## config.mk

```make
export PLATFORM = ihp-sg13g2
export DESIGN_NAME = mem_arbiter
export DESIGN_NICKNAME = d
export VERILOG_FILES = /design/src/rtl/mem_arbiter.sv
export SDC_FILE = /design/constraint.sdc
export NUM_CORES = 1
export LEC_CHECK = 0
export ABC_AREA = 1
export ABC_CLOCK_PERIOD_IN_PS = 4900
export BUFFER_PORTS_ARGS = -buffer_cell sg13g2_buf_4
export CAP_MARGIN = 20
export CORE_AREA = 35 35 147 150
export DETAILED_ROUTE_END_ITERATION = 8
export DIE_AREA = 0 0 182 185
export GPL_ROUTABILITY_DRIVEN = 0
export HOLD_SLACK_MARGIN = 0.15
export PLACE_DENSITY = 0.87
export SLEW_MARGIN = 5
export SYNTH_ARGS = -nofsm -noshare
export SYNTH_HDL_FRONTEND = slang
export SYNTH_SLANG_ARGS = --single-unit
export TNS_END_PERCENT = 30
```

## constraint.sdc

```tcl
create_clock -name clk -period 4.9 [get_ports clk]
set_clock_uncertainty 0.2 [all_clocks]
set_input_delay 0 -clock clk [delete_from_list [all_inputs] [get_ports clk]]
set_output_delay 0 -clock clk [all_outputs]
set_load 0.005 [all_outputs]
```

## src/rtl/mem_arbiter.sv

```systemverilog
// Purpose : shares one single-ported val/wait memory between an instruction
//           fetch requester (port 0) and a data requester (port 1).
// Latency : zero cycles; request -> mem_* and mem_wait/mem_rdata -> req* are combinational.
// Backpr. : the granted port sees mem_wait directly; a losing port with val=1 sees wait=1.
//           The grant is locked through memory wait states and released only on
//           completion or abort.
// Ports   : clk/rst (async, active-high); req0_* instruction port; req1_* data port;
//           mem_* memory side; stall0/1_count are saturating per-port stall-cycle counters.
module mem_arbiter #(
   parameter bit p_rr = 1'b1   // 1 = round-robin, 0 = port 1 always wins contention
) (
   input  logic        clk,
   input  logic        rst,

   input  logic        req0_val,
   output logic        req0_wait,
   input  logic        req0_type,
   input  logic [31:0] req0_addr,
   input  logic [31:0] req0_wdata,
   output logic [31:0] req0_rdata,

   input  logic        req1_val,
   output logic        req1_wait,
   input  logic        req1_type,
   input  logic [31:0] req1_addr,
   input  logic [31:0] req1_wdata,
   output logic [31:0] req1_rdata,

   output logic        mem_val,
   input  logic        mem_wait,
   output logic        mem_type,
   output logic [31:0] mem_addr,
   output logic [31:0] mem_wdata,
   input  logic [31:0] mem_rdata,

   output logic [15:0] stall0_count,
   output logic [15:0] stall1_count
);

   typedef enum logic [1:0] {IDLE, LOCK0, LOCK1} state_t;

   state_t state, state_nxt;
   logic   prio, prio_nxt;    // 0 = port 0 preferred on the next contention
   logic   gnt;               // some port owns the memory this cycle
   logic   gnt_sel;           // which port owns it (only meaningful with gnt)
   logic   mux_sel;

   // Read data is broadcast; each requester qualifies it with its own handshake.
   assign req0_rdata = mem_rdata;
   assign req1_rdata = mem_rdata;

   always_comb begin
      gnt       = 1'b0;
      gnt_sel   = 1'b0;
      state_nxt = IDLE;
      prio_nxt  = prio;

      // Reset is combinationally folded in so mem_val drops the instant rst rises,
      // even mid-lock, before the state register has been cleared by the edge.
      if (!rst) begin
         case (state)
            IDLE: begin
               if (req0_val && req1_val) begin
                  gnt     = 1'b1;
                  gnt_sel = p_rr ? prio : 1'b1;
               end else if (req0_val) begin
                  gnt     = 1'b1;
               end else if (req1_val) begin
                  gnt     = 1'b1;
                  gnt_sel = 1'b1;
               end
            end
            // A locked port keeps the memory regardless of the other port; if it
            // drops val mid-wait the transaction is abandoned (gnt=0 -> IDLE).
            LOCK0: gnt = req0_val;
            LOCK1: begin
               gnt     = req1_val;
               gnt_sel = 1'b1;
            end
            default: gnt = 1'b0;
         endcase
      end

      if (gnt) begin
         if (mem_wait) begin
            state_nxt = gnt_sel ? LOCK1 : LOCK0;
         end else if (p_rr) begin
            prio_nxt = ~gnt_sel;
         end
      end

      // With no grant the forwarded fields default to port 0.
      mux_sel   = gnt & gnt_sel;
      mem_val   = gnt;
      mem_type  = mux_sel ? req1_type  : req0_type;
      mem_addr  = mux_sel ? req1_addr  : req0_addr;
      mem_wdata = mux_sel ? req1_wdata : req0_wdata;

      // A port is released only when it owns the memory and the memory is ready.
      req0_wait = req0_val & ~(gnt & ~gnt_sel & ~mem_wait);
      req1_wait = req1_val & ~(gnt &  gnt_sel & ~mem_wait);
   end

   always_ff @(posedge clk or posedge rst) begin
      if (rst) begin
         state <= IDLE;
         prio  <= 1'b0;
      end else begin
         state <= state_nxt;
         prio  <= prio_nxt;
      end
   end

   always_ff @(posedge clk or posedge rst) begin
      if (rst) begin
         stall0_count <= '0;
         stall1_count <= '0;
      end else begin
         if (req0_val && req0_wait && (stall0_count != 16'hFFFF))
            stall0_count <= stall0_count + 16'd1;
         if (req1_val && req1_wait && (stall1_count != 16'hFFFF))
            stall1_count <= stall1_count + 16'd1;
      end
   end

endmodule

```

; Yosys cells after proc, flatten, opt, wreduce, memory -nomap -nowiden
; Cells that the tools add are included.
[word_totals]
elab_cells = 42
out_inout_bits = 164
reg_bits = 35
[classes]
mux = 15
n_addsub = 2
reduce_logical = 7
n_eq_ne = 4
bitwise_logic = 10
[op_table]
columns = operator, n
row1 = $mux 32, 2
row2 = $add 16x1->16 const B, 2
row3 = $ne 16x16->1 const B, 2
row4 = $mux 1, 8
row5 = $and 1x1->1, 6
row6 = $mux 2, 3
row7 = $logic_and 1x1->1, 5
row8 = $not 1->1, 4
row9 = $pmux 1 s3, 1
row10 = $eq 2x1->1 const B, 1
row11 = $eq 2x2->1 const B, 1
row12 = $logic_not 2->1, 1
row13 = $pmux 1 s2, 1
row14 = $reduce_and 2->1, 1

; Longest topological paths before layout
; Gate-level depths: netlist of the first run.
[depth]
word_depth = 12
depth_mapped = 12
depth_no_buf = 11

; Least setup slack after synthesis of the first run
; No wires, ideal clock.
[synth_timing]
path_type = register -> register
start = reg stall0_count[0]
end = reg stall0_count[4]
synth_period_minus_slack_ns = 1.774
path_buffers = 2
slack_ns = 3.126
required_time_ns = 4.581
setup_ns = 0.119
arrival_time_ns = 1.456
path_stages_with_launch = 13
path_cell_list = dfrbpq_1 nand2_2 nor3_2 nand4_1 nor3_2 nand3_1 nor3_2 nand3_1 buf_4 nand2_2 buf_8 nand2_1 nand2_1
[synth_between]
elab_chain_cells = 2
word_cells_on_any_way = 3
classes_between = add/sub: 1 / eq/ne: 1 / reduce/logical: 1
[synth_rtl]
columns = item, line_no
row1 = start: declaration, 36  ; output logic [15:0] stall0_count,
row2 = start signal: assignment, 120  ; stall0_count <= stall0_count + 16'd1;
row3 = "parallel branches: the longest is 2 deep, another holds $add 16x1->16", n/a
; Several ways; the timed one is not identified.
; A chain may end at the register's enable or synchronous reset.

; Worst setup path after layout of the first run
[layout_timing]
start = reg stall0_count[0]
end = reg stall0_count[5]
; Same word-level chain as after synthesis.

==> results_dict.tcl, run 1 <==
set metrics [dict create \
    synth_seq_area_share 0.341 \
    cp.required_ns 4.80 \
    dp.cells 532 \
    drt_wl_total_mm 41.6 \
    clk_pin_slew_worst_paths_ns 0.05 \
    path_delay_family "simple AND/OR/NAND/NOR gates" \
    cts_tree "done" \
    syn_area_um2 5030 \
    cts_sinks 35 \
    max_stage_delay_ns 0.38 \
    slew_headroom 0.841 \
    drv_slew 0 \
    rows 29 \
    ir_worst_vdd_v 0.00140 \
    tightest_slew_ns 0.400 \
    syn_area_per_cell_um2 14.3 \
    cp_cell_sequence "nand2_2 > nor3_2 > nand4_1 > nor3_2 > nand3_1 > nor3_2 > nand3_1 > buf_1 > buf_1 > nand3_1 > nand2_1" \
    register_area_um2 1710 \
    num_vias 4909 \
    numCtsBuffers 9 \
    worstRegToRegCells 11 \
    reg2reg_slack_ns 1.95 \
    power.leakage_nw 249 \
    drtPass1Iterations 4 \
    postSynthCellCount 351 \
    layout-drive-gt1-share 0.347 \
    io_buffers 234 \
    cpMaxStageDelayCell "nand4_1" \
    hold_path_depth 2 \
    end_kind "flip-flop" \
    postCtsSetupBuffers 0 \
    synth-main-ff-cell "dfrbpq_1" \
    core_um2 12300 \
    synth_nets 518 \
    dp_hpwl_mm 21.7 \
    area_growth_pct 121 \
    final_hold_viol_count 0 \
    fmax_mhz 339 \
    first_iter_violations 540 \
    setup_tns_ns 0 \
    ant_nets 0 \
    drc 0 \
    taps 0 \
    synthDistinctLibCells 23 \
    setup_viol 0 \
    finalNetCount 891 \
    grt_pass1_vias 4059 \
    r2r-end "stall0_count[5]" \
    multi_input_area_um2 2590 \
    clk_latency_ns 0.24 \
    overflow 0 \
    startpoint_type "flip-flop" \
    powerDensity_nw_per_um2 95.8 \
    grt_max_degree 9 \
    cp.arrival_ns 2.85 \
    crit-reg2reg-launch "stall0_count[0]" \
    ys_warn_count 1 \
    h-tree-depth 3 \
    cts_buffer_depth 2 \
    grt_pass1_wl_mm 45.5 \
    cp-startpoint "stall0_count[0]" \
    rsz0062_at_grt "false" \
    layout_common_cells "buf_4, dlygate4sd3_1, mux2_1, nand2_1, dfrbpq_1" \
    drv_fanout 0 \
    hp-start "stall1_count[3]" \
    die_h_um 185 \
    fin_crit_sh 0.602 \
    io_pins 331 \
    path_buf_inv 2 \
    antenna_found_initial 0 \
    synth-seq-cells 35 \
    cap_violations 0 \
    cp_max_fo 8 \
    cts_root_buf "buf_4" \
    critPathKind "flip-flop to flip-flop" \
    whs_endpoint "stall1_count[3]" \
    layoutNonFillerInstCount 727 \
    drt-wirelength-per-cell_um 57.2 \
    fin_crit_ns 2.95 \
    fp.dieW_um 182 \
    vias_per_cell 6.75 \
    status "completed" \
    start_util 0.410 \
    antenna_cells 0 \
    grt_util_all_layers 0.133 \
    die_area_um2 33700 \
    hp-class "flip-flop to flip-flop" \
    n_fill_cell 254 \
    final_common_cell "buf_4" \
]
[how the worst max path moves through the flow]
stage / cells past startpoint / slack, ns / endpoint
4_1_cts: 13 / 2.56 / stall1_count[1]
6_report: 11 / 1.95 / stall0_count[5]
3_5_place_dp: 13 / 2.59 / stall1_count[1]
3_3_place_gp: 13 / 2.70 / stall1_count[2]
2_1_floorplan: 12 / 3.13 / stall0_count[4]
5_1_grt: 11 / 1.87 / stall0_count[5]
[area by class of cell]
class	instances	area share
multi-input cells	215	0.233
inverters	24	0.0118
clock inverters	5	0.00245
clock buffers	9	0.0118
repair buffers	439	0.587
flip-flops and latches	35	0.154
[through the flow]
step	area [µm²]	hold WS [ns]	power (mW)	worst slack [ns]	util
floorplan	5030	-0.147	0.580	3.13	-
global placement	8000	-0.200	0.755	2.70	0.653
detailed placement	8000	-0.200	0.765	2.59	0.653
CTS	9970	0.0489	0.970	2.56	0.814
global route	11100	0.155	1.10	1.87	0.907
finish	11100	0.137	1.06	1.95	0.907
[power breakdown]
part | total [mW] | switching [mW] | internal, mW
logic | 0.443 | 0.165 | 0.277
registers | 0.469 | 0.0350 | 0.434
clock network | 0.152 | 0.0818 | 0.0706
total | 1.06 | 0.282 | 0.782
[state kept, by name (all words and copies together), names as in the netlist]
name          count
stall1_count     16
prio              1
stall0_count     16
state             2
[cell usage after synthesis, types with 4 or more instances]
library cell / count / area [µm²]
nor3_2: 4 / 65.3
dfrbpq_1: 35 / 1710
o21ai_1: 18 / 163
nor2b_1: 6 / 54.4
nand3_1: 19 / 172
nand2_1: 51 / 370
nand2_2: 4 / 43.5
mux2_1: 65 / 1180
xor2_1: 6 / 87.1
xnor2_1: 14 / 203
buf_1: 72 / 523
nor3_1: 6 / 54.4
nand4_1: 4 / 43.5
inv_1: 24 / 131
nor2_1: 9 / 65.3
[layer usage]
layer | wire [µm] | track usage | up-vias
Metal5 | 663 | 0.00761 | -
Metal4 | 5560 | 0.0251 | 34
Metal3 | 15400 | 0.180 | 565
Metal2 | 20000 | 0.340 | 2441
Metal1 | - | - | 1869
[worst reg2reg max path, stage delays in order (launching register included)]
cell      delay [ns]
dfrbpq_1        0.27
nand2_2         0.12
nor3_2          0.21
nand4_1         0.38
nor3_2          0.27
nand3_1         0.27
nor3_2          0.25
nand3_1         0.27
buf_1           0.22
buf_1           0.19
nand3_1         0.08
nand2_1         0.10
[cell families (layout without fill, tap and decap cells)]
family,after synthesis,in the layout,synth area share
flip-flops,35,35,0.341
multiplexers,65,65,0.235
AND/OR/NAND/NOR,109,109,0.184
XOR/XNOR,20,20,0.0578
buffers and inverters,101,477,0.144
AO/OA/AOI/OAI,21,21,0.0379
[what timing repair did]
| action | in CTS | in global routing |
|---|---|---|
| hold endpoints to repair | 171 | 35 |
| gates resized for setup | 0 | 0 |
| hold buffers | 111 | 70 |
Note: power is estimated with default switching activity, not from simulation.
==> inputs of run 2 (changes only) <==
==> config.mk (replaced) <==
export PLATFORM = ihp-sg13g2
export DESIGN_NAME = mem_arbiter
export DESIGN_NICKNAME = d
export VERILOG_FILES = /design/src/rtl/mem_arbiter.sv
export SDC_FILE = /design/constraint.sdc
export NUM_CORES = 1
export LEC_CHECK = 0
export ABC_AREA = 0
export ABC_CLOCK_PERIOD_IN_PS = 2800
export BUFFER_PORTS_ARGS = -buffer_cell sg13g2_buf_4
export CAP_MARGIN = 20
export CORE_AREA = 35 35 149 152
export DETAILED_ROUTE_END_ITERATION = 8
export DIE_AREA = 0 0 184 187
export GPL_ROUTABILITY_DRIVEN = 0
export HOLD_SLACK_MARGIN = 0.15
export PLACE_DENSITY = 0.83
export SLEW_MARGIN = 5
export SYNTH_ARGS = -nofsm -noshare
export SYNTH_HDL_FRONTEND = slang
export SYNTH_SLANG_ARGS = --single-unit
export TNS_END_PERCENT = 30
==> constraint.sdc (replaced) <==
create_clock -name clk -period 2.8 [get_ports clk]
set_clock_uncertainty 0.2 [all_clocks]
set_input_delay 0 -clock clk [delete_from_list [all_inputs] [get_ports clk]]
set_output_delay 0 -clock clk [all_outputs]
set_load 0.005 [all_outputs]
==> results_dict.tcl, run 2 <==
set metrics [dict create \
    status "completed" \
    first_iter_violations 388 \
    core_um2 12900 \
    finalNetCount 847 \
    synth-main-ff-cell "dfrbpq_1" \
    drv_fanout 0 \
    numCtsBuffers 9 \
    yosys.area_share.simple 0.148 \
    synth-seq-cells 35 \
    cts_tree "done" \
    syn_area_um2 4840 \
    cpMaxStageDelayCell "dlygate4sd3_1" \
    metal3_usage 0.157 \
    cp_max_fo 8 \
    grt_pass1_wl_mm 36.9 \
    pwr-share-comb 0.438 \
    layout-drive-gt1-share 0.360 \
    max_stage_delay_ns 0.41 \
    yosysTopAreaCellShare 0.354 \
    cp.required_ns 2.60 \
    rsz0062_at_grt "false" \
    ys_warn_count 1 \
    synth_common_cells "mux2_1, buf_1, dfrbpq_1, inv_1, nand2_1" \
    post-route-util 0.847 \
    grt_pass1_vias 3575 \
    p_int_mw 1.52 \
    drtPass1Iterations 5 \
    fin_crit_ns 2.46 \
    io_pins 331 \
    switching_share 0.263 \
    ant_nets 0 \
    clkPwrFrac 0.120 \
    area_growth_pct 126 \
    start_util 0.375 \
    drt-wirelength-per-cell_um 50.0 \
    path_buf_inv 6 \
    startpoint_type "primary input" \
    syn_area_per_cell_um2 15.6 \
    h-tree-depth 3 \
    drv_slew 0 \
    overflow 0 \
    layout_common_cells "buf_4, dlygate4sd3_1, mux2_1, dfrbpq_1, inv_1" \
    post_cts_resize_count 0 \
    synth_nets 477 \
    reg_top3 "stall0_count (16), stall1_count (16), state (2)" \
    synth_comb_area_leader "multiplexers" \
    r2r-end "stall0_count[12]" \
    end_kind "primary output" \
    hold_path_depth 2 \
    path_delay_family "buffers and inverters" \
    whs_endpoint "stall1_count[8]" \
    io_buffers 234 \
    die_h_um 187 \
    hp-class "flip-flop to flip-flop" \
    slew_headroom 0.820 \
    cp_cell_sequence "dlygate4sd3_1 > buf_4 > nand2b_1 > o21ai_1 > buf_1 > buf_1 > mux2_1 > dlygate4sd3_1 > buf_4" \
    n_fill_cell 351 \
    powerDensity_nw_per_um2 189 \
    cts_buffer_depth 2 \
    crit-reg2reg-launch "stall0_count[2]" \
    rows 30 \
    yosysMostFrequentCell "mux2_1" \
    grt_max_degree 9 \
    postCtsSetupBuffers 0 \
    drt_wl_total_mm 34.2 \
    final_hold_viol_count 0 \
    drc 0 \
    use_metal2 0.280 \
    reg2reg_slack_ns 0.84 \
    tightest_slew_ns 0.452 \
    cap_violations 0 \
    worstRegToRegCells 6 \
    taps 0 \
    final_common_cell "buf_4" \
    p_switching_mw 0.542 \
    multi_input_area_um2 2430 \
    fp.dieW_um 184 \
    synth_seq_area_share 0.354 \
    clk_pin_slew_worst_paths_ns 0.04 \
    critPathKind "primary input to primary output" \
    power.leakage_nw 291 \
    clk_latency_ns 0.23 \
    setup_tns_ns 0 \
    setup_viol 0 \
    postSynthCellCount 310 \
    cp.arrival_ns 2.26 \
    cts_root_buf "buf_4" \
    dp_hpwl_mm 19.3 \
    hp-start "stall1_count[7]" \
    fmax_mhz 407 \
    muxShareOfSynthArea 0.266 \
    top_usage_layer "Metal2" \
    dp.cells 486 \
    num_vias 4213 \
    netlist_top_cells_area "dfrbpq_1, mux2_1, buf_1" \
    grt_util_metal4 0.00298 \
    synthDistinctLibCells 26 \
    cts_sinks 35 \
    layoutNonFillerInstCount 684 \
    synth-compound-area-share 0.0379 \
    ir_worst_vdd_v 0.00218 \
    synth-xor-area-share 0.0510 \
    yosys.area.top_type "dfrbpq_1" \
    die_area_um2 34400 \
    power_frac_seq 0.442 \
    vias_per_cell 6.16 \
    grt_util_all_layers 0.106 \
    fin_crit_sh 0.877 \
    holdWs_ns 0.152 \
    antenna_found_initial 1 \
    register_area_um2 1710 \
]
-- run 2: cell types whose count changed after synthesis, sizes merged, moves of 5 or more --
cell / delta
and3: +6
xor2: +5
o21ai: -11
xnor2: -8
nand2: -43
nor2b: -6
nor4: +8
mux2: +6
a21oi: +6
nand3: -12
inv: -6
-- run 2: worst max path at each step --
stage                     slack (ns)  depth (start not counted)               end       startpoint
final                           0.34                          9      mem_addr[20]         req0_val
after global routing            0.22                          9      mem_addr[20]         req0_val
after CTS                       0.50                          9      mem_addr[23]         req0_val
after detailed placement        1.14                          5  stall1_count[14]         state[1]
after global placement          1.20                          5  stall1_count[13]         state[1]
after floorplan                 1.43                          6   stall0_count[9]  stall0_count[3]
-- run 2: cell type report --
| type | instances | share of cell area |
|---|---|---|
| flip-flops and latches | 35 | 0.157 |
| inverters | 18 | 0.00897 |
| diodes | 1 | 0.000498 |
| multi-input cells | 181 | 0.223 |
| clock buffers | 9 | 0.0120 |
| repair buffers | 435 | 0.596 |
| clock inverters | 5 | 0.00249 |
-- run 2: what timing repair did --
item | CTS | global route
hold buffers | 101 | 82
setup endpoints to repair | 0 | 0
endpoints found under the hold margin | 185 | 43
-- run 2: stage by stage --
stage	total power, mW	area [µm²]	setup WS (ns)
3_5_place_dp	1.50	7780	1.14
4_1_cts	1.87	9580	0.501
3_3_place_gp	1.48	7780	1.20
6_report	2.06	10900	0.344
5_1_grt	2.15	10900	0.221
2_1_floorplan	1.11	4840	1.43
-- run 2: cells by family (layout without fill, tap and decap cells) --
kind of cell	count (synthesis)	in the layout
xor gates and xnor gates	17	17
buffers and inverters	94	467
other	0	1
and+or+nand+nor	74	74
AOI/OAI and AO/OA	19	19
DFF	35	35
muxes	71	71
-- run 2: layer usage --
layer / vias to the layer above / routed length [µm]
Metal1: 1774 / -
Metal2: 2164 / 18800
Metal3: 271 / 13400
Metal4: 4 / 2030
Metal5: - / 50
-- run 2: power by group through the flow --
| stage | clock network [mW] | registers [mW] | logic (mW) |
|---|---|---|---|
| 6_report | 0.247 | 0.910 | 0.903 |
| 5_1_grt | 0.276 | 0.919 | 0.952 |
| 4_1_cts | 0.243 | 0.895 | 0.729 |
| 3_5_place_dp | 0 | 0.903 | 0.594 |
| 3_3_place_gp | 0 | 0.898 | 0.580 |
| 2_1_floorplan | 0 | 0.884 | 0.227 |
-- run 2: worst min-delay path: stages (launching register included) --
cell and delay, ns:
dfrbpq_1 0.21, nand3_1 0.05, a21oi_1 0.06
==> inputs of run 3 (changes only) <==
--- a/config.mk
+++ b/config.mk
@@ -7,7 +7,7 @@
 export LEC_CHECK = 0
 export ABC_AREA = 0
 export ABC_CLOCK_PERIOD_IN_PS = 2800
-export BUFFER_PORTS_ARGS = -buffer_cell sg13g2_buf_4
+export BUFFER_PORTS_ARGS = -buffer_cell sg13g2_buf_2
 export CAP_MARGIN = 20
 export CORE_AREA = 35 35 149 152
 export DETAILED_ROUTE_END_ITERATION = 8
==> results_dict.tcl, run 3 (synthesis gave the netlist of run 2 again) <==
set metrics [dict create \
    status "completed" \
    hold_buffers 101 \
    grt_util_all_layers 0.0984 \
    cts_root_buf "buf_4" \
    p_total_mw 1.94 \
    finalNetCount 851 \
    power.leakage_nw 323 \
    antenna_found_initial 3 \
    drtPass1Iterations 4 \
    drc 0 \
    area_growth_pct 101 \
    fp.dieW_um 184 \
    cp.arrival_ns 2.06 \
    cts_sinks 35 \
    core_um2 12900 \
    power_frac_seq 0.467 \
    p_switching_mw 0.528 \
    layout_common_cells "buf_2, dlygate4sd3_1, mux2_1, dfrbpq_1, inv_1" \
    switching_share 0.272 \
    slew_headroom 0.852 \
    p_int_mw 1.42 \
    io_buffers 234 \
    clk_pin_slew_worst_paths_ns 0.04 \
    post_cts_resize_count 0 \
    setup_viol 0 \
    antenna_cells 0 \
    reg_top3 "stall0_count (16), stall1_count (16), state (2)" \
    grt_max_degree 9 \
    final_hold_viol_count 0 \
    grt_pass1_vias 3429 \
    cts_tree "done" \
    drt_wl_total_mm 32.7 \
    startpoint_type "primary input" \
    tightest_slew_ns 0.371 \
    rows 30 \
    pwr-share-comb 0.404 \
    taps 0 \
    clk_latency_ns 0.23 \
    ir_worst_vdd_v 0.00214 \
    h-tree-depth 3 \
    num_vias 4240 \
    fin_crit_sh 0.806 \
    layout-drive-gt1-share 0.358 \
    cts_buffer_depth 2 \
    drv_slew 0 \
    rsz0062_at_grt "false" \
    grt_pass1_wl_mm 34.4 \
    cp_max_fo 7 \
    first_iter_violations 431 \
    overflow 0 \
    cp.required_ns 2.60 \
    critPathKind "primary input to primary output" \
    numCtsBuffers 9 \
    powerDensity_nw_per_um2 200 \
    die_area_um2 34400 \
    final_common_cell "buf_2" \
    dp_hpwl_mm 18.0 \
    drt-wirelength-per-cell_um 47.7 \
    ant_nets 0 \
    die_h_um 187 \
    vias_per_cell 6.17 \
    drv_fanout 0 \
    setup_tns_ns 0 \
    fin_crit_ns 2.26 \
    start_util 0.375 \
    io_pins 331 \
    clkPwrFrac 0.129 \
    fmax_mhz 443 \
    hp-class "flip-flop to flip-flop" \
    cap_violations 0 \
    postCtsSetupBuffers 0 \
    end_kind "primary output" \
]
==> run 3: cell count changes in the layout (fill, tap and decap cells not counted), sizes merged <==
cell	delta
dlygate4sd3	+4
antennanp	-1
==> run 3: metal layers <==
layer   routed length, µm  GRT usage  up-vias
Metal5                 31          0        -
Metal1                  -          -     1784
Metal4               2570    0.00336        4
Metal2              17500      0.255     2161
Metal3              12600      0.148      291
==> run 3: worst paths after layout <==
check / from / end / slack [ns] / cells after the start
max: req0_val / mem_addr[13] / 0.54 / 9
min: stall1_count[15] / stall1_count[15] / 0.14 / 1
max reg2reg: stall0_count[4] / stall0_count[12] / 0.92 / 6
min reg2reg: stall1_count[15] / stall1_count[15] / 0.14 / 1
max in group asynchronous: rst / stall0_count[13] / 1.61 / 5
min in group asynchronous: rst / stall1_count[8] / 0.27 / 3
==> run 3: power by group through the flow <==
stage / registers, mW / clock network (mW) / logic [mW]
after global placement: 0.893 / 0 / 0.456
after CTS: 0.891 / 0.246 / 0.610
after floorplan: 0.884 / 0 / 0.227
after global routing: 0.918 / 0.275 / 0.834
final: 0.908 / 0.250 / 0.786
after detailed placement: 0.898 / 0 / 0.467
==> run 3: critical path, cell delays in order <==
cell and delay [ns]:
dlygate4sd3_1 0.37, buf_2 0.09, nand2b_1 0.09, o21ai_1 0.31
buf_2 0.23, buf_1 0.23, mux2_1 0.22, dlygate4sd3_1 0.40
buf_2 0.11
==> run 3: final cells by class <==
class / count / area, µm²
clock inverters: 5 / 27.2
clock buffers: 9 / 131
inverters: 18 / 98.0
repair buffers: 439 / 5310
multi-input cells: 181 / 2430
fillers: 496 / 3190
flip-flops and latches: 35 / 1710
==> run 3: per-stage QoR <==
step | util | hold WS (ns) | area [µm²] | setup WS [ns] | std cells
after floorplan | - | -0.175 | 4840 | 1.43 | 310
after global placement | 0.504 | -0.200 | 6500 | 1.19 | 486
after detailed placement | 0.504 | -0.200 | 6500 | 1.15 | 486
after CTS | 0.644 | 0.0192 | 8310 | 0.598 | 601
after global routing | 0.753 | 0.157 | 9710 | 0.396 | 687
final | 0.753 | 0.144 | 9710 | 0.542 | 687
